===== src/rtl/alu_stage.sv =====
// alu_stage: registered 8-bit ALU and processor-status (P) unit that sits
// behind the register-file read port of the microcoded 65C02 core.
//
// Ports:
//   clk        clock
//   reset      synchronous active-high reset
//   R          operand from register-file read port
//   M          memory / data-bus operand
//   alu_op     0 PASSR 1 PASSM 2 ORA 3 AND 4 EOR 5 ADC 6 SBC 7 ASL
//              8 LSR 9 ROL A ROR B INC C DEC D CMP E BIT F NOP
//   start      accept alu_op/R/M this cycle (ignored while busy)
//   flag_op    0 none 1 CLC 2 SEC 3 CLD 4 SED 5 CLI 6 SEI 7 CLV
//   p_load     load P from M (PLP/RTI)
//   out        registered result for register-file write-back
//   out_valid  one-cycle pulse marking a write-back result on out
//   busy       decimal ADC/SBC adjust cycle in progress
//   P          {N,V,1,1,D,I,Z,C}
//
// Binary ops complete in one cycle. With DECIMAL_EN=1 and D=1, ADC/SBC take
// two cycles: the binary sum is captured first, the BCD adjust follows.
module alu_stage #(
    parameter bit DECIMAL_EN = 1'b1
) (
    input  logic       clk,
    input  logic       reset,
    input  logic [7:0] R,
    input  logic [7:0] M,
    input  logic [3:0] alu_op,
    input  logic       start,
    input  logic [2:0] flag_op,
    input  logic       p_load,
    output logic [7:0] out,
    output logic       out_valid,
    output logic       busy,
    output logic [7:0] P
);

    localparam logic [3:0] OP_PASSR = 4'h0, OP_PASSM = 4'h1, OP_ORA = 4'h2,
                           OP_AND   = 4'h3, OP_EOR   = 4'h4, OP_ADC = 4'h5,
                           OP_SBC   = 4'h6, OP_ASL   = 4'h7, OP_LSR = 4'h8,
                           OP_ROL   = 4'h9, OP_ROR   = 4'hA, OP_INC = 4'hB,
                           OP_DEC   = 4'hC, OP_CMP   = 4'hD, OP_BIT = 4'hE;

    typedef enum logic {IDLE, ADJ} state_t;

    state_t state, state_nx;
    logic   n_r, v_r, d_r, i_r, z_r, c_r;
    logic   n_nx, v_nx, d_nx, i_nx, z_nx, c_nx;
    logic [7:0] out_nx;
    logic       vld_nx;

    // Decimal pipeline registers, valid only while state==ADJ.
    logic [8:0] sum_p1;
    logic       hc_p1, v_p1, sub_p1;

    // BCD adjust of a captured binary sum. Returns {carry, adjusted value}.
    // SBC keeps the raw carry (no borrow inversion).
    function automatic logic [8:0] bcd_adjust(input logic [8:0] s,
                                              input logic       hc,
                                              input logic       sub);
        logic [7:0] adj;
        logic       cy;
        adj = 8'h00;
        if (sub) begin
            if (!hc)   adj = adj - 8'h06;
            if (!s[8]) adj = adj - 8'h60;
            cy = s[8];
        end else begin
            if (hc || (s[3:0] > 4'h9)) adj = adj + 8'h06;
            cy = s[8] || (s[7:0] > 8'h99);
            if (cy) adj = adj + 8'h60;
        end
        return {cy, s[7:0] + adj};
    endfunction

    // Shared adder: SBC is R + ~M + C.
    logic [7:0] b_op;
    logic [8:0] sum9;
    logic [8:0] cmp9;
    logic       hc_bin, v_bin, go_dec;
    logic [8:0] adj9;

    assign b_op   = (alu_op == OP_SBC) ? ~M : M;
    assign sum9   = {1'b0, R} + {1'b0, b_op} + {8'b0, c_r};
    // Carry into bit 4 recovered from the sum bits.
    assign hc_bin = sum9[4] ^ R[4] ^ b_op[4];
    assign v_bin  = (R[7] == b_op[7]) && (sum9[7] != R[7]);
    assign cmp9   = {1'b0, R} + {1'b0, ~M} + 9'd1;
    // Mode is taken from D as registered before this edge, so a SED/CLD in
    // the same cycle does not affect the op being started.
    assign go_dec = DECIMAL_EN && d_r && ((alu_op == OP_ADC) || (alu_op == OP_SBC));
    assign adj9   = bcd_adjust(sum_p1, hc_p1, sub_p1);

    logic [7:0] res;
    logic       wr, nz, capture;

    always_comb begin
        state_nx = state;
        out_nx   = out;
        vld_nx   = 1'b0;
        capture  = 1'b0;
        res      = 8'h00;
        wr       = 1'b0;
        nz       = 1'b0;
        n_nx = n_r; v_nx = v_r; d_nx = d_r; i_nx = i_r; z_nx = z_r; c_nx = c_r;

        // Lowest priority: explicit flag instructions.
        case (flag_op)
            3'd1: c_nx = 1'b0;
            3'd2: c_nx = 1'b1;
            3'd3: d_nx = 1'b0;
            3'd4: d_nx = 1'b1;
            3'd5: i_nx = 1'b0;
            3'd6: i_nx = 1'b1;
            3'd7: v_nx = 1'b0;
            default: ;
        endcase

        if (state == ADJ) begin
            out_nx   = adj9[7:0];
            vld_nx   = 1'b1;
            n_nx     = adj9[7];
            z_nx     = (adj9[7:0] == 8'h00);
            c_nx     = adj9[8];
            v_nx     = v_p1;
            state_nx = IDLE;
        end else if (start) begin
            if (go_dec) begin
                capture  = 1'b1;
                state_nx = ADJ;
            end else begin
                case (alu_op)
                    OP_PASSR: begin res = R;     wr = 1'b1; nz = 1'b1; end
                    OP_PASSM: begin res = M;     wr = 1'b1; nz = 1'b1; end
                    OP_ORA:   begin res = R | M; wr = 1'b1; nz = 1'b1; end
                    OP_AND:   begin res = R & M; wr = 1'b1; nz = 1'b1; end
                    OP_EOR:   begin res = R ^ M; wr = 1'b1; nz = 1'b1; end
                    OP_ADC, OP_SBC: begin
                        res = sum9[7:0]; wr = 1'b1; nz = 1'b1;
                        c_nx = sum9[8]; v_nx = v_bin;
                    end
                    OP_ASL: begin res = {R[6:0], 1'b0}; wr = 1'b1; nz = 1'b1; c_nx = R[7]; end
                    OP_LSR: begin res = {1'b0, R[7:1]}; wr = 1'b1; nz = 1'b1; c_nx = R[0]; end
                    OP_ROL: begin res = {R[6:0], c_r};  wr = 1'b1; nz = 1'b1; c_nx = R[7]; end
                    OP_ROR: begin res = {c_r, R[7:1]};  wr = 1'b1; nz = 1'b1; c_nx = R[0]; end
                    OP_INC: begin res = R + 8'h01; wr = 1'b1; nz = 1'b1; end
                    OP_DEC: begin res = R - 8'h01; wr = 1'b1; nz = 1'b1; end
                    OP_CMP: begin res = cmp9[7:0]; nz = 1'b1; c_nx = cmp9[8]; end
                    OP_BIT: begin
                        n_nx = M[7];
                        v_nx = M[6];
                        z_nx = ((R & M) == 8'h00);
                    end
                    default: ;
                endcase
                if (wr) begin
                    out_nx = res;
                    vld_nx = 1'b1;
                end
                if (nz) begin
                    n_nx = res[7];
                    z_nx = (res == 8'h00);
                end
            end
        end

        // Highest priority: PLP/RTI load.
        if (p_load) begin
            n_nx = M[7]; v_nx = M[6]; d_nx = M[3];
            i_nx = M[2]; z_nx = M[1]; c_nx = M[0];
        end
    end

    // ---- stage p0 -> p1: control, result and flag registers ----
    always_ff @(posedge clk) begin
        if (reset) begin
            state     <= IDLE;
            out       <= 8'h00;
            out_valid <= 1'b0;
            n_r <= 1'b0; v_r <= 1'b0; d_r <= 1'b0;
            i_r <= 1'b1; z_r <= 1'b0; c_r <= 1'b0;
        end else begin
            state     <= state_nx;
            out       <= out_nx;
            out_valid <= vld_nx;
            n_r <= n_nx; v_r <= v_nx; d_r <= d_nx;
            i_r <= i_nx; z_r <= z_nx; c_r <= c_nx;
        end
    end

    // ---- stage p0 -> p1: decimal operand capture ----
    always_ff @(posedge clk) begin
        if (capture) begin
            sum_p1 <= sum9;
            hc_p1  <= hc_bin;
            v_p1   <= v_bin;
            sub_p1 <= (alu_op == OP_SBC);
        end
    end

    assign busy = (state == ADJ);
    assign P    = {n_r, v_r, 2'b11, d_r, i_r, z_r, c_r};

endmodule


===== config.mk =====
export PLATFORM = asap7
export DESIGN_NAME = alu_stage
export DESIGN_NICKNAME = d
export VERILOG_FILES = /design/src/rtl/alu_stage.sv
export SDC_FILE = /design/constraint.sdc
export NUM_CORES = 1
export LEC_CHECK = 0
export BUFFER_PORTS_ARGS = -buffer_cell BUFx2_ASAP7_75t_R
export CORE_MARGIN = 0.75
export CORE_UTILIZATION = 55
export CORNER = TC
export DETAILED_ROUTE_END_ITERATION = 8
export GPL_ROUTABILITY_DRIVEN = 0
export PLACE_DENSITY_LB_ADDON = 0.08
export SLEW_MARGIN = 20
export SYNTH_ARGS = -nofsm -noshare
export SYNTH_HDL_FRONTEND = slang
export SYNTH_SLANG_ARGS = --single-unit

===== constraint.sdc =====
# times in ps, capacitances in fF
create_clock -name clk -period 552 [get_ports clk]
set_input_delay 27.6 -clock clk [delete_from_list [all_inputs] [get_ports clk]]
set_output_delay 27.6 -clock clk [all_outputs]
set_load 1 [all_outputs]

===== asap7_excerpts/config.mk =====
# Some lines of asap7/config.mk
# The design's config.mk overrides what is set with ?=.
export DONT_USE_CELLS          = *x1p*_ASAP7* *xp*_ASAP7*
export DONT_USE_CELLS          += SDF* ICG*
export PLACE_DENSITY ?= 0.60
export MIN_ROUTING_LAYER       ?= M2
export MIN_CLK_ROUTING_LAYER   ?= M4
export MAX_ROUTING_LAYER       ?= M7

===== asap7_excerpts/tech.lef =====
# Some lines of asap7/lef/asap7_tech_1x_201209.lef
LAYER M1
  TYPE ROUTING ;
  DIRECTION VERTICAL ;
  PITCH 0.036 ;
  WIDTH 0.018 ;
END M1
LAYER M2
  TYPE ROUTING ;
  DIRECTION HORIZONTAL ;
  WIDTH 0.018 ;
  PITCH 0.045 0.036 ;
END M2
LAYER M3
  TYPE ROUTING ;
  DIRECTION VERTICAL ;
  PITCH 0.036 ;
  WIDTH 0.018 ;
END M3
LAYER M4
  TYPE ROUTING ;
  DIRECTION HORIZONTAL ;
  PITCH 0.048 ;
  WIDTH 0.024 ;
END M4
LAYER M5
  TYPE ROUTING ;
  DIRECTION VERTICAL ;
  PITCH 0.048 ;
  WIDTH 0.024 ;
END M5
LAYER M6
  TYPE ROUTING ;
  DIRECTION HORIZONTAL ;
  PITCH 0.064 ;
  WIDTH 0.032 ;
END M6
LAYER M7
  TYPE ROUTING ;
  DIRECTION VERTICAL ;
  PITCH 0.064 ;
  WIDTH 0.032 ;
  TYPE ROUTING ;
  DIRECTION VERTICAL ;
END M7
# Some lines of asap7/lef/asap7sc7p5t_28_R_1x_220121a.lef
SITE asap7sc7p5t
  CLASS CORE ;
  SIZE 0.054 BY 0.270 ;
END asap7sc7p5t

===== asap7_excerpts/setRC.tcl =====
# Some lines of asap7/setRC.tcl
# Resistance in kohm and capacitance in fF, per um of wire. Final timing uses extracted values instead.
set_layer_rc -layer M2 -resistance 4.62311E-02 -capacitance 1.84542E-01
set_layer_rc -layer M3 -resistance 3.63251E-02 -capacitance 1.53955E-01
set_layer_rc -layer M4 -resistance 2.03083E-02 -capacitance 1.89434E-01
set_layer_rc -layer M5 -resistance 1.93005E-02 -capacitance 1.71593E-01
set_layer_rc -layer M6 -resistance 1.18619E-02 -capacitance 1.76146E-01
set_layer_rc -layer M7 -resistance 1.25311E-02 -capacitance 1.47030E-01
set_wire_rc -signal -resistance 3.23151E-02 -capacitance 1.73323E-01
set_wire_rc -clock -resistance 5.13971E-02 -capacitance 1.44549E-01

===== asap7_excerpts/cells.lib =====
/* An excerpt, not the whole library; the values are those that the flow read. Cells: for some kinds
   of gate, the type with the most total area after synthesis (run 1). It also covers part of the
   worst setup path after layout (run 1). Delay tables are given for some arcs of that path, cut to
   the rows and columns near its slews and loads. Where several tables fit an arc's edges, the
   slowest sets its delay; tables that set no delay on this path are left out. Units and nominal
   conditions, the same in each file, are given once. Everything else is left out. */
/* asap7/lib/NLDM/asap7sc7p5t_AO_RVT_TT_nldm_211120.lib.gz */
library (asap7sc7p5t_AO_RVT_TT_nldm_211120) {
  delay_model : table_lookup;
  capacitive_load_unit (1,ff);
  leakage_power_unit : "1pW";
  time_unit : "1ps";
  voltage_unit : "1V";
  input_threshold_pct_fall : 50;
  input_threshold_pct_rise : 50;
  nom_temperature : 25;
  nom_voltage : 0.7;
  output_threshold_pct_fall : 50;
  output_threshold_pct_rise : 50;
  slew_lower_threshold_pct_fall : 10;
  slew_lower_threshold_pct_rise : 10;
  slew_upper_threshold_pct_fall : 90;
  slew_upper_threshold_pct_rise : 90;
  operating_conditions (PVT_0P7V_25C) {
    process : 1;
    temperature : 25;
    voltage : 0.7;
  }
  lu_table_template (delay_template_7x7_x1) {
    variable_1 : input_net_transition;
    variable_2 : total_output_net_capacitance;
  }
  cell (AO211x2_ASAP7_75t_R) {
    area : 0.23328;
    pin (Y) {
      direction : output;
      function : "(A1 * A2) + (B) + (C)";
      max_capacitance : 92.16;
      timing () {
        related_pin : "C";
        timing_sense : positive_unate;
        timing_type : combinational;
        when : "(A1 * !A2 * !B)";
        cell_fall (delay_template_7x7_x1) {
          index_1 ("5, 10, 20");
          index_2 ("1.44, 2.88");
          values ( \
            "22.6603, 26.131", \
            "23.9031, 27.3672", \
            "26.8414, 30.2974" \
          );
        }
      }
    }
    pin (A1) {
      direction : input;
      capacitance : 0.904652;
    }
    pin (A2) {
      direction : input;
      capacitance : 0.85239;
    }
    pin (B) {
      direction : input;
      capacitance : 0.820134;
    }
    pin (C) {
      direction : input;
      capacitance : 0.859869;
    }
  }
}
/* asap7/lib/NLDM/asap7sc7p5t_OA_RVT_TT_nldm_211120.lib.gz */
library (asap7sc7p5t_OA_RVT_TT_nldm_211120) {
  lu_table_template (delay_template_7x7_x1) {
    variable_1 : input_net_transition;
    variable_2 : total_output_net_capacitance;
  }
  cell (OA21x2_ASAP7_75t_R) {
    area : 0.10206;
    leakage_power () {
      value : 177.822;
    }
    pin (Y) {
      direction : output;
      function : "(A1 * B) + (A2 * B)";
      max_capacitance : 92.16;
    }
    pin (A1) {
      direction : input;
      capacitance : 0.554684;
    }
    pin (A2) {
      direction : input;
      capacitance : 0.584891;
    }
    pin (B) {
      direction : input;
      capacitance : 0.572654;
    }
  }
  cell (OAI21x1_ASAP7_75t_R) {
    area : 0.11664;
    pin (Y) {
      direction : output;
      function : "(!A1 * !A2) + (!B)";
      max_capacitance : 46.08;
      timing () {
        related_pin : "A2";
        timing_sense : negative_unate;
        timing_type : combinational;
        cell_rise (delay_template_7x7_x1) {
          index_1 ("10, 20, 40");
          index_2 ("0.72, 1.44, 2.88");
          values ( \
            "11.6909, 14.5349, 20.1832", \
            "14.1583, 17.2087, 22.8561", \
            "17.7709, 21.4119, 27.9083" \
          );
        }
      }
    }
    pin (A1) {
      direction : input;
      capacitance : 1.1124;
    }
    pin (A2) {
      direction : input;
      capacitance : 0.952497;
    }
    pin (B) {
      direction : input;
      capacitance : 1.25069;
    }
  }
}
/* asap7/lib/NLDM/asap7sc7p5t_SEQ_RVT_TT_nldm_220123.lib */
library (asap7sc7p5t_SEQ_RVT_TT_nldm_220123) {
  cell (DFFHQNx1_ASAP7_75t_R) {
    area : 0.2916;
    leakage_power () {
      value : 229.737;
    }
    pin (QN) {
      direction : output;
      function : "IQN";
      max_capacitance : 46.08;
    }
    pin (CLK) {
      direction : input;
      capacitance : 0.474736;
    }
    pin (D) {
      direction : input;
      capacitance : 0.558822;
    }
    ff (IQN,IQNN) {
      clocked_on : "CLK";
      next_state : "!D";
    }
  }
}
/* asap7/lib/NLDM/asap7sc7p5t_SIMPLE_RVT_TT_nldm_211120.lib.gz */
library (asap7sc7p5t_SIMPLE_RVT_TT_nldm_211120) {
  lu_table_template (delay_template_7x7_x1) {
    variable_1 : input_net_transition;
    variable_2 : total_output_net_capacitance;
  }
  cell (MAJx2_ASAP7_75t_R) {
    area : 0.13122;
    pin (Y) {
      direction : output;
      function : "(A * B) + (A * C) + (B * C)";
      max_capacitance : 92.16;
      timing () {
        related_pin : "B";
        timing_sense : positive_unate;
        timing_type : combinational;
        when : "(A * !C)";
        cell_fall (delay_template_7x7_x1) {
          index_1 ("5, 10, 20");
          index_2 ("1.44, 2.88");
          values ( \
            "28.8012, 32.3722", \
            "30.0262, 33.5623", \
            "32.8872, 36.4411" \
          );
        }
      }
    }
    pin (A) {
      direction : input;
      capacitance : 0.597618;
    }
    pin (B) {
      direction : input;
      capacitance : 1.12771;
    }
    pin (C) {
      direction : input;
      capacitance : 0.95901;
    }
  }
  cell (OR2x2_ASAP7_75t_R) {
    area : 0.08748;
    pin (Y) {
      direction : output;
      function : "(A) + (B)";
      max_capacitance : 92.16;
      timing () {
        related_pin : "A";
        timing_sense : positive_unate;
        timing_type : combinational;
        cell_fall (delay_template_7x7_x1) {
          index_1 ("20, 40, 80");
          index_2 ("1.44, 2.88");
          values ( \
            "27.2694, 30.695", \
            "31.9169, 35.3714", \
            "38.7276, 42.3863" \
          );
        }
      }
    }
    pin (A) {
      direction : input;
      capacitance : 0.506717;
    }
    pin (B) {
      direction : input;
      capacitance : 0.520764;
    }
  }
  cell (XNOR2x2_ASAP7_75t_R) {
    area : 0.16038;
    leakage_power () {
      value : 236.537;
    }
    pin (Y) {
      direction : output;
      function : "(A * B) + (!A * !B)";
      max_capacitance : 92.16;
    }
    pin (A) {
      direction : input;
      capacitance : 0.972655;
    }
    pin (B) {
      direction : input;
      capacitance : 0.940348;
    }
  }
}

# Cells and area after synthesis (run 1), for the excerpt's cell types
# cell_type n total_area_um2
set synth_cell_usage {}
lappend synth_cell_usage {DFFHQNx1 28 8.165}
lappend synth_cell_usage {XNOR2x2 31 4.972}
lappend synth_cell_usage {OA21x2 46 4.695}
lappend synth_cell_usage {AO211x2 4 0.933}
lappend synth_cell_usage {OAI21x1 7 0.816}
lappend synth_cell_usage {MAJx2 6 0.787}
lappend synth_cell_usage {OR2x2 9 0.787}
lappend synth_cell_usage {{types not in the excerpt (38)} 405 38.856}
lappend synth_cell_usage {{all cells} 536 60.011}

# Worst setup path after layout (run 1), arc by arc
# With extracted wires. A load is pins plus wire; the timer also models wire resistance, so a delay can differ from the table's value at that load.
dict set report layout_launch {
  kind {flip-flop to flip-flop}
  launch_clk_at_ps 53.2
}
# cell_type arc edges input_wire_delay_ps input_transition_ps fanout output_load_fF arc_delay_ps out_arrival_ps
set layout_arcs {}
lappend layout_arcs {DFFHQNx1 {CLK -> QN} {rise -> rise} 0.0 47.5 3 5.10 81.4 134.6}
lappend layout_arcs {FAx1 {B -> CON} {rise -> fall} 0.8 57.7 3 2.80 44.4 179.8}
lappend layout_arcs {OR2x2 {A -> Y} {fall -> fall} 0.2 53.9 1 1.21 33.7 213.6}
lappend layout_arcs {MAJx2 {B -> Y} {fall -> fall} 0.1 11.3 3 2.35 32.6 246.3}
lappend layout_arcs {OA211x2 {C -> Y} {fall -> fall} 0.1 16.3 3 2.94 44.9 291.3}
lappend layout_arcs {OA31x2 {A3 -> Y} {fall -> fall} 0.4 20.8 2 2.73 31.0 322.7}
lappend layout_arcs {NAND2x2 {A -> Y} {fall -> rise} 0.2 18.0 2 2.80 17.7 340.6}
lappend layout_arcs {FAx1 {A -> SN} {rise -> fall} 0.3 20.3 2 1.19 51.0 392.0}
lappend layout_arcs {AO221x1 {A2 -> Y} {fall -> fall} 0.1 40.1 1 1.05 38.4 430.5}
lappend layout_arcs {AO211x2 {C -> Y} {fall -> fall} 0.1 15.8 1 0.67 23.7 454.3}
lappend layout_arcs {AO21x1 {B -> Y} {fall -> fall} 0.1 8.8 2 1.32 24.3 478.7}
lappend layout_arcs {OR5x1 {B -> Y} {fall -> fall} 0.1 14.1 1 1.16 44.9 523.7}
lappend layout_arcs {OA31x2 {A3 -> Y} {fall -> fall} 0.1 19.4 1 1.01 26.5 550.3}
lappend layout_arcs {OAI21x1 {A2 -> Y} {fall -> rise} 0.1 11.7 1 0.64 11.8 562.1}
dict set report layout_path_end {
  t_arrival_ps 562.2
  required_time_ps 597.8
  slack_ps 35.6
}

==> flow_summary.json, run 1 <==
{
  "period_needed_ps": 516,
  "setup_viol": 0,
  "yosysWarnings": 1,
  "grt_start_max_net_pins": 21,
  "grt_pass1_wl_um": 2210,
  "post_synth_most_frequent_cells": "62 x INVx1, 52 x AO21x1, 46 x OA21x2",
  "cts_tree": "built",
  "netlist_area_sq_um": 60.0,
  "ios": 45,
  "rsz0062_at_grt": "false",
  "peakVddDrop_uv": 2560,
  "critPathBufInv": 0,
  "drive_gt1_frac": 0.444,
  "status": "complete, no violations",
  "crit_family": "compound AO/OA/AOI/OAI gates",
  "tns_ps": 0,
  "numCtsBuffers": 3,
  "critPathMaxFanout": 3,
  "synthArstFlopShare": 0,
  "tightest_slew_ps": 155,
  "drtIter0Drc": 126,
  "die_h_um": 11.9,
  "grt_pass1_vias": 4515,
  "reg2reg_depth": 13,
  "synth.ff_latch_count": 28,
  "syn_inst": 536,
  "synthFlopType": "DFFHQNx1",
  "r2r-end": "z_r",
  "yosysTopAreaCell": "DFFHQNx1",
  "hold_viol": 0,
  "max-slew-margin-rel": 0.516,
  "cts_max_level": 1,
  "cellPowerDensity_nw_per_um2": 4750,
  "synth_most_common_cell": "INVx1",
  "coreArea_sq_um": 107,
  "dr_wl_m4_um": 93,
  "final_cell_count_no_fill": 641,
  "maxSlewViolCount": 0,
  "hold_start": "flag_op[0]",
  "cts_resized": 0,
  "p_leak_nw": 52.2,
  "wl_m3_um": 732,
  "clk_latency_ps": 54,
  "ctsLongestPathBuffers": 2,
  "finalCritPeriodShare": 0.935,
  "portBuffers": 42,
  "holdPathEnd": "d_r",
  "wl_per_cell_um": 2.16,
  "reg.largest.list": "sum_p1 x9, out x8",
  "grt_usage": 0.121,
  "required_ps": 598,
  "r2r_slack_ps": 36,
  "startpoint_type": "flip-flop",
  "synth_area_leaders": "DFFHQNx1 14%, XNOR2x2 8.3%, OA21x2 7.8%",
  "r2r-start": "c_r",
  "grt-ovfl-total": 0,
  "timing.fmax_mhz": 1940,
  "dr.pass1.iters": 4,
  "end_kind": "flip-flop",
  "synth.avg_cell_area_sq_um": 0.112,
  "clk_pin_slew_ps": 48,
  "cp_slowest_stage_delay_ps": 81,
  "wl_m2_um": 531,
  "drcViolationCount": 0,
  "critPathKind": "reg2reg",
  "rows": 38,
  "die_x_um": 11.9,
  "num_vias": 4942,
  "nets": 603,
  "hpwl_um": 1110,
  "cts_root_buf": "BUFx2",
  "worstPathCellList": "FAx1, OR2x2, MAJx2, OA211x2, OA31x2, NAND2x2, FAx1, AO221x1, AO211x2, AO21x1, OR5x1, OA31x2, OAI21x1",
  "finalPower_mw": 0.307,
  "ys_seq_area_frac": 0.136,
  "largest_reg_flops": 9,
  "diodes": 0,
  "worstHoldPathType": "in2reg",
  "hold-path-cell-count": 3,
  "synth_top_area_frac": 0.136,
  "vias_per_cell": 7.71,
  "die_area_sq_um": 143,
  "cp.arrival_ps": 562,
  "largest-register": "sum_p1",
  "cp_slowest_cell": "DFFHQNx1",
  "final.setup_skew_ps": 4.70,
  "area_delta_synth_final_pct": 7.85,
  "ant_nets": 0,
  "initial_core_util": 0.561,
  "wl_um": 1390,
  "ys_types": 45,
  "max_cap_viol_count": 0,
  "cts_sinks": 28,
  "numPlacedInstances": 635
}
layout make-up:
cell class,count,area (sq um)
sequential,28,8.16
multi-input combinational,396,45.3
inverter,64,2.96
tie,2,0.0875
tap,76,2.22
timing repair buffer,71,5.69
fill,640,42.2
clock buffer,4,0.335
cell families after synthesis:
| group | Yosys count | synth area share |
|---|---|---|
| and+or+nand+nor | 162 | 0.247 |
| AOI/OAI and AO/OA | 182 | 0.364 |
| adders and majority gates | 16 | 0.0471 |
| xor gates and xnor gates | 36 | 0.0962 |
| buffers and inverters | 111 | 0.109 |
| DFF | 28 | 0.136 |
| other | 1 | 0.000729 |
report_power, final:
part           internal, mW  total, mW  switching [mW]
Combinational         0.101      0.188          0.0864
Clock               0.00895     0.0273          0.0184
Sequential           0.0773     0.0925          0.0151
Total                 0.187      0.307           0.120
placed cells by master (no fill, tap or decap), types with 12 or more instances in the layout:
cell / instances
OA211x2: 19
DFFHQNx1: 28
NAND2x1: 32
AND3x1: 23
OA21x2: 46
NOR2x1: 17
OR3x1: 23
AND2x2: 29
XNOR2x2: 31
INVx1: 62
AO21x1: 52
BUFx3: 25
BUFx2: 47
AO221x1: 12
through the flow:
stage | utilization | setup slack, ps | hold slack, ps | cell area [sq um]
after floorplan | - | -28.1 | 38.4 | 60.4
final | 0.605 | 35.6 | 1.63 | 64.7
after CTS | 0.605 | 37.8 | 0.880 | 64.7
after global placement | 0.601 | -4.71 | 54.3 | 64.2
after detailed placement | 0.601 | -11.7 | 55.0 | 64.2
after global routing | 0.605 | 20.7 | 0.466 | 64.7
tightest hold or removal path, cell delays in order:
cell and delay, ps:
BUFx2 19, AOI22x1 9, OA21x2 23
routing by layer:
metal	part of all wire	vias up	track usage
M5	0.019	0	0.0224
M2	0.38	2720	0.281
M7	0	-	0
M1	-	1932	-
M6	0	0	0
M3	0.53	255	0.269
M4	0.067	35	0.00921
worst max-delay path by stage:
stage	depth (start not counted)	end	start	slack [ps]
final	13	z_r	c_r	36
after global routing	13	z_r	c_r	21
after CTS	13	z_r	c_r	38
after detailed placement	17	z_r	alu_op[0]	-12
after global placement	17	z_r	alu_op[0]	-5
after floorplan	18	z_r	alu_op[0]	-28
repair_timing:
action	CTS	global route
hold buffers	2	0
hold endpoints to repair	4	0
setup buffers	0	0
No activity file was read; power rests on OpenSTA's default activity.
==> inputs of run 2 (changes only) <==
--- a/config.mk
+++ b/config.mk
@@ -9,9 +9,10 @@
 export CORE_MARGIN = 0.75
 export CORE_UTILIZATION = 55
 export CORNER = TC
+export CTS_CLUSTER_SIZE = 24
 export DETAILED_ROUTE_END_ITERATION = 8
 export GPL_ROUTABILITY_DRIVEN = 0
-export PLACE_DENSITY_LB_ADDON = 0.08
+export PLACE_DENSITY = 0.76
 export SLEW_MARGIN = 20
 export SYNTH_ARGS = -nofsm -noshare
 export SYNTH_HDL_FRONTEND = slang
==> run 2 against run 1 <==
Effect of this change:
- hold slack worse by 0.44 ps
- sequential cell count stayed put
- global-route usage is 0.67 points lower
- combinational power hardly changed
- via count is 1.3% higher
- sequential share of layout area is 0.066 points higher
- clock-buffer cell count is 1 lower
- final cell count is 0.47% lower
- critical endpoint unchanged
- largest cell class unchanged
==> flow_summary.json, run 2 (same netlist as run 1, synthesis figures left out) <==
{
  "power.internal_mw": 0.183,
  "status": "complete, no violations",
  "end_kind": "flip-flop",
  "startpoint_type": "flip-flop",
  "largest_reg_flops": 9,
  "setup_viol": 0,
  "grt_start_max_net_pins": 21,
  "p_sw_mw": 0.117,
  "drcViolationCount": 0,
  "ctsLongestPathBuffers": 2,
  "finalCritPeriodShare": 0.920,
  "critPathKind": "reg2reg",
  "worstHoldPathType": "in2reg",
  "r2r_slack_ps": 44,
  "hold_viol": 0,
  "r2r-start": "c_r",
  "coreArea_sq_um": 107,
  "largest-register": "sum_p1",
  "period_needed_ps": 508,
  "num_vias": 5007,
  "nets": 601,
  "cts_sinks": 28,
  "ios": 45,
  "p_sw_frac": 0.391,
  "required_ps": 594,
  "ant_nets": 0,
  "hpwl_um": 1080,
  "area_delta_synth_final_pct": 7.29,
  "die_x_um": 11.9,
  "r2r-end": "z_r",
  "final.setup_skew_ps": 5.17,
  "vias_per_cell": 7.85,
  "drive_gt1_frac": 0.441,
  "critPathBufInv": 0,
  "dr.pass1.iters": 4,
  "max-slew-margin-rel": 0.502,
  "tightest_slew_ps": 159,
  "seqPwrFrac": 0.308,
  "die_h_um": 11.9,
  "pre_cts_slack_ps": -2.26,
  "hold-path-cell-count": 2,
  "reg2reg_depth": 13,
  "cts_setup_buffers": 0,
  "die_area_sq_um": 143,
  "diodes": 0,
  "cts_tree": "built",
  "power_frac_comb": 0.616,
  "worstPathCellList": "FAx1, OR2x2, MAJx2, OA211x2, OA31x2, NAND2x2, FAx1, AO221x1, AO211x2, AO21x1, OR5x1, OA31x2, OAI21x1",
  "numPlacedInstances": 634,
  "finalPower_mw": 0.300,
  "timing.fmax_mhz": 1970,
  "initial_core_util": 0.561,
  "reg.largest.list": "sum_p1 x9, out x8",
  "cts_max_level": 1,
  "critPathMaxFanout": 3,
  "final_util": 0.602,
  "cts_root_buf": "BUFx2",
  "final_common_cell": "INVx1",
  "hold_start": "p_load",
  "grt_usage": 0.115,
  "final_cell_mix": "62 x INVx1, 52 x AO21x1, 46 x OA21x2, 46 x BUFx2, 32 x NAND2x1",
  "rows": 38,
  "portBuffers": 42,
  "wl_per_cell_um": 2.09,
  "drtIter0Drc": 187,
  "clk_latency_ps": 51,
  "grt_pass1_vias": 4518,
  "final_cell_count_no_fill": 638,
  "clk_pin_slew_ps": 45,
  "p_leak_nw": 51.9,
  "cellPowerDensity_nw_per_um2": 4660,
  "maxSlewViolCount": 0,
  "rsz0062_at_grt": "false",
  "grt_pass1_wl_um": 2130,
  "tns_ps": 0,
  "grt-ovfl-total": 0,
  "crit_family": "compound AO/OA/AOI/OAI gates",
  "numCtsBuffers": 3,
  "cp_slowest_stage_delay_ps": 79,
  "nFillCells": 589,
  "wl_um": 1330,
  "cp.arrival_ps": 550,
  "layout_setup_ws_ps": 44.3,
  "max_cap_viol_count": 0,
  "cp_slowest_cell": "DFFHQNx1",
  "p_clk_frac": 0.076,
  "peakVddDrop_uv": 2450,
  "holdPathEnd": "d_r"
}
==> run 2: cell types whose count changed in the layout (fill, tap and decap cells not counted), sizes merged <==
cell,delta
BUF,-3
==> run 2: worst max path at each step <==
stage,start,end,slack [ps],cells after the start
after floorplan,alu_op[0],z_r,-28,18
after global placement,alu_op[0],z_r,7,17
after detailed placement,alu_op[0],z_r,-2,17
after CTS,c_r,z_r,46,13
after global routing,c_r,z_r,28,13
final,c_r,z_r,44,13
==> run 2: power by group through the flow <==
stage	sequential, mW	clock (mW)	combinational [mW]
floorplan	0.0885	0	0.168
finish	0.0925	0.0227	0.185
CTS	0.0925	0.0224	0.184
global placement	0.0948	0	0.182
detailed placement	0.0952	0	0.184
global route	0.0935	0.0240	0.193
==> run 2: routing by layer <==
layer	vias up	GRT usage	routed length (um)
M2	2703	0.260	473
M7	-	0	0
M5	0	0.0176	29
M1	1927	-	-
M6	0	0	0
M4	41	0.0124	122
M3	336	0.258	707
==> run 2: layout make-up <==
type	instances	area, sq um	area share
Multi-Input combinational cell	396	45.3	0.703
Clock buffer	3	0.219	0.00340
Timing Repair Buffer	69	5.47	0.0849
Sequential cell	28	8.16	0.127
Tie cell	2	0.0875	0.00136
Tap cell	76	2.22	0.0344
Inverter	64	2.96	0.0460
==> run 2: stage by stage <==
step                hold WS (ps)  instance area [sq um]
global route                1.50                   64.4
finish                      1.19                   64.4
floorplan                   38.4                   60.4
detailed placement          55.6                   64.1
global placement            54.8                   64.1
CTS                         2.62                   64.4
==> run 2: repair_timing <==
item | 4_1_cts | 5_1_grt
gates resized for setup | 0 | 0
hold endpoints to repair | 3 | 0
hold buffers | 1 | 0
==> inputs of run 3 (changes only) <==
--- a/config.mk
+++ b/config.mk
@@ -6,7 +6,7 @@
 export NUM_CORES = 1
 export LEC_CHECK = 0
 export BUFFER_PORTS_ARGS = -buffer_cell BUFx2_ASAP7_75t_R
-export CORE_MARGIN = 0.75
+export CORE_MARGIN = 1
 export CORE_UTILIZATION = 55
 export CORNER = TC
 export CTS_CLUSTER_SIZE = 24
==> run 3 against run 2 <==
Effect of this change:
- die area rose by 8.5%
- maximum frequency fell by 2.4%
- worst setup slack got worse by 13 ps
- critical endpoint unchanged
- largest cell class unchanged
- core utilization rose by 0.29 points
- cell area barely moved
==> flow_summary.json, run 3 (same netlist as run 1, synthesis figures left out) <==
{
  "reg2reg_depth": 13,
  "pre_cts_slack_ps": -5.08,
  "cts_root_buf": "BUFx2",
  "startpoint_type": "flip-flop",
  "setup_viol": 0,
  "die_x_um": 12.4,
  "wl_per_cell_um": 2.13,
  "clk_latency_ps": 51,
  "drtIter0Drc": 141,
  "initial_core_util": 0.564,
  "wl_um": 1360,
  "cp.arrival_ps": 563,
  "max-slew-margin-rel": 0.512,
  "cp-startpoint": "c_r",
  "wl_m3_um": 704,
  "die_area_sq_um": 155,
  "reg.largest.list": "sum_p1 x9, out x8",
  "p_leak_nw": 51.8,
  "critPathKind": "reg2reg",
  "final.setup_skew_ps": 5.06,
  "ctsLongestPathBuffers": 2,
  "largest-register": "sum_p1",
  "period_needed_ps": 520,
  "cts_setup_buffers": 0,
  "numCtsBuffers": 3,
  "nets": 600,
  "grt_usage": 0.108,
  "final_common_cell": "INVx1",
  "hpwl_um": 1100,
  "hold_start": "p_load",
  "finalCritPeriodShare": 0.943,
  "coreArea_sq_um": 106,
  "tightest_slew_ps": 156,
  "cts_sinks": 28,
  "critPathCapture": "z_r",
  "ios": 45,
  "r2r-start": "c_r",
  "largest_reg_flops": 9,
  "r2r_slack_ps": 32,
  "r2r-end": "z_r",
  "tns_ps": 0,
  "required_ps": 594,
  "diodes": 0,
  "drive_gt1_frac": 0.440,
  "grt_pass1_wl_um": 2190,
  "cellPowerDensity_nw_per_um2": 4680,
  "finalPower_mw": 0.301,
  "clk_pin_slew_ps": 44,
  "max_cap_viol_count": 0,
  "cts_max_level": 1,
  "grt_start_max_net_pins": 21,
  "timing.fmax_mhz": 1920,
  "num_vias": 4975,
  "rsz0062_at_grt": "false",
  "grt-ovfl-total": 0,
  "layout_setup_ws_ps": 31.7,
  "area_delta_synth_final_pct": 7.24,
  "drcViolationCount": 0,
  "hold_viol": 0,
  "grt_pass1_vias": 4530,
  "vias_per_cell": 7.81,
  "worstHoldPathType": "in2reg",
  "ant_nets": 0,
  "final_cell_count_no_fill": 637,
  "dr.pass1.iters": 4,
  "cts_tree": "built",
  "critPathMaxFanout": 3,
  "portBuffers": 42,
  "rows": 38,
  "die_h_um": 12.4,
  "status": "complete, no violations",
  "peakVddDrop_uv": 2600,
  "end_kind": "flip-flop",
  "maxSlewViolCount": 0,
  "dr_wl_m4_um": 135,
  "wl_m2_um": 485,
  "final_cell_mix": "62 x INVx1, 52 x AO21x1, 46 x OA21x2, 46 x BUFx2, 32 x NAND2x1",
  "numPlacedInstances": 633
}
-- run 3: area by class of cell --
type                       instances  area, sq um
multi-input combinational        396         45.3
tie                                2       0.0875
clock buffer                       3        0.219
fill                             630         42.0
timing repair buffer              68         5.44
inverter                          64         2.96
tap                               76         2.22
sequential                        28         8.16
-- run 3: what timing repair did --
action	CTS	global route
gates resized for setup	0	0
hold buffers	1	0
hold endpoints to repair	3	0
endpoints found under the setup margin	0	0
-- run 3: worst min-delay path by stage --
stage | end | cells after the start
final | d_r | 2
after global routing | d_r | 2
after CTS | d_r | 2
after detailed placement | out_valid | 2
after global placement | out_valid | 2
after floorplan | d_r | 1
-- run 3: metrics by stage --
step / cell area (sq um) / utilization / hold WS (ps)
CTS: 64.4 / 0.605 / 2.71
detailed placement: 64.1 / 0.602 / 54.6
global route: 64.4 / 0.605 / 2.20
floorplan: 60.4 / - / 38.4
global placement: 64.1 / 0.602 / 54.7
finish: 64.4 / 0.605 / 2.68
-- run 3: worst max-delay path: stages (launching register included) --
cell and delay [ps]:
DFFHQNx1 82, FAx1 41, OR2x2 33, MAJx2 33, OA211x2 45, OA31x2 31, NAND2x2 19, FAx1 55
AO221x1 39, AO211x2 23, AO21x1 24, OR5x1 45, OA31x2 26, OAI21x1 12
-- run 3: power by group --
group | leakage (nW) | switching (mW) | internal [mW]
Combinational | 45.2 | 0.0858 | 0.100
Sequential | 6.33 | 0.0151 | 0.0773
Clock | 0.205 | 0.0168 | 0.00573
-- run 3: metal layers --
| layer | share of wire | global-route usage | vias to the layer above |
|---|---|---|---|
| M7 | 0 | 0 | - |
| M6 | 0 | 0 | 0 |
| M5 | 0.023 | 0.0220 | 0 |
| M4 | 0.10 | 0.0132 | 28 |
| M3 | 0.52 | 0.234 | 306 |
| M2 | 0.36 | 0.251 | 2715 |
| M1 | - | - | 1926 |
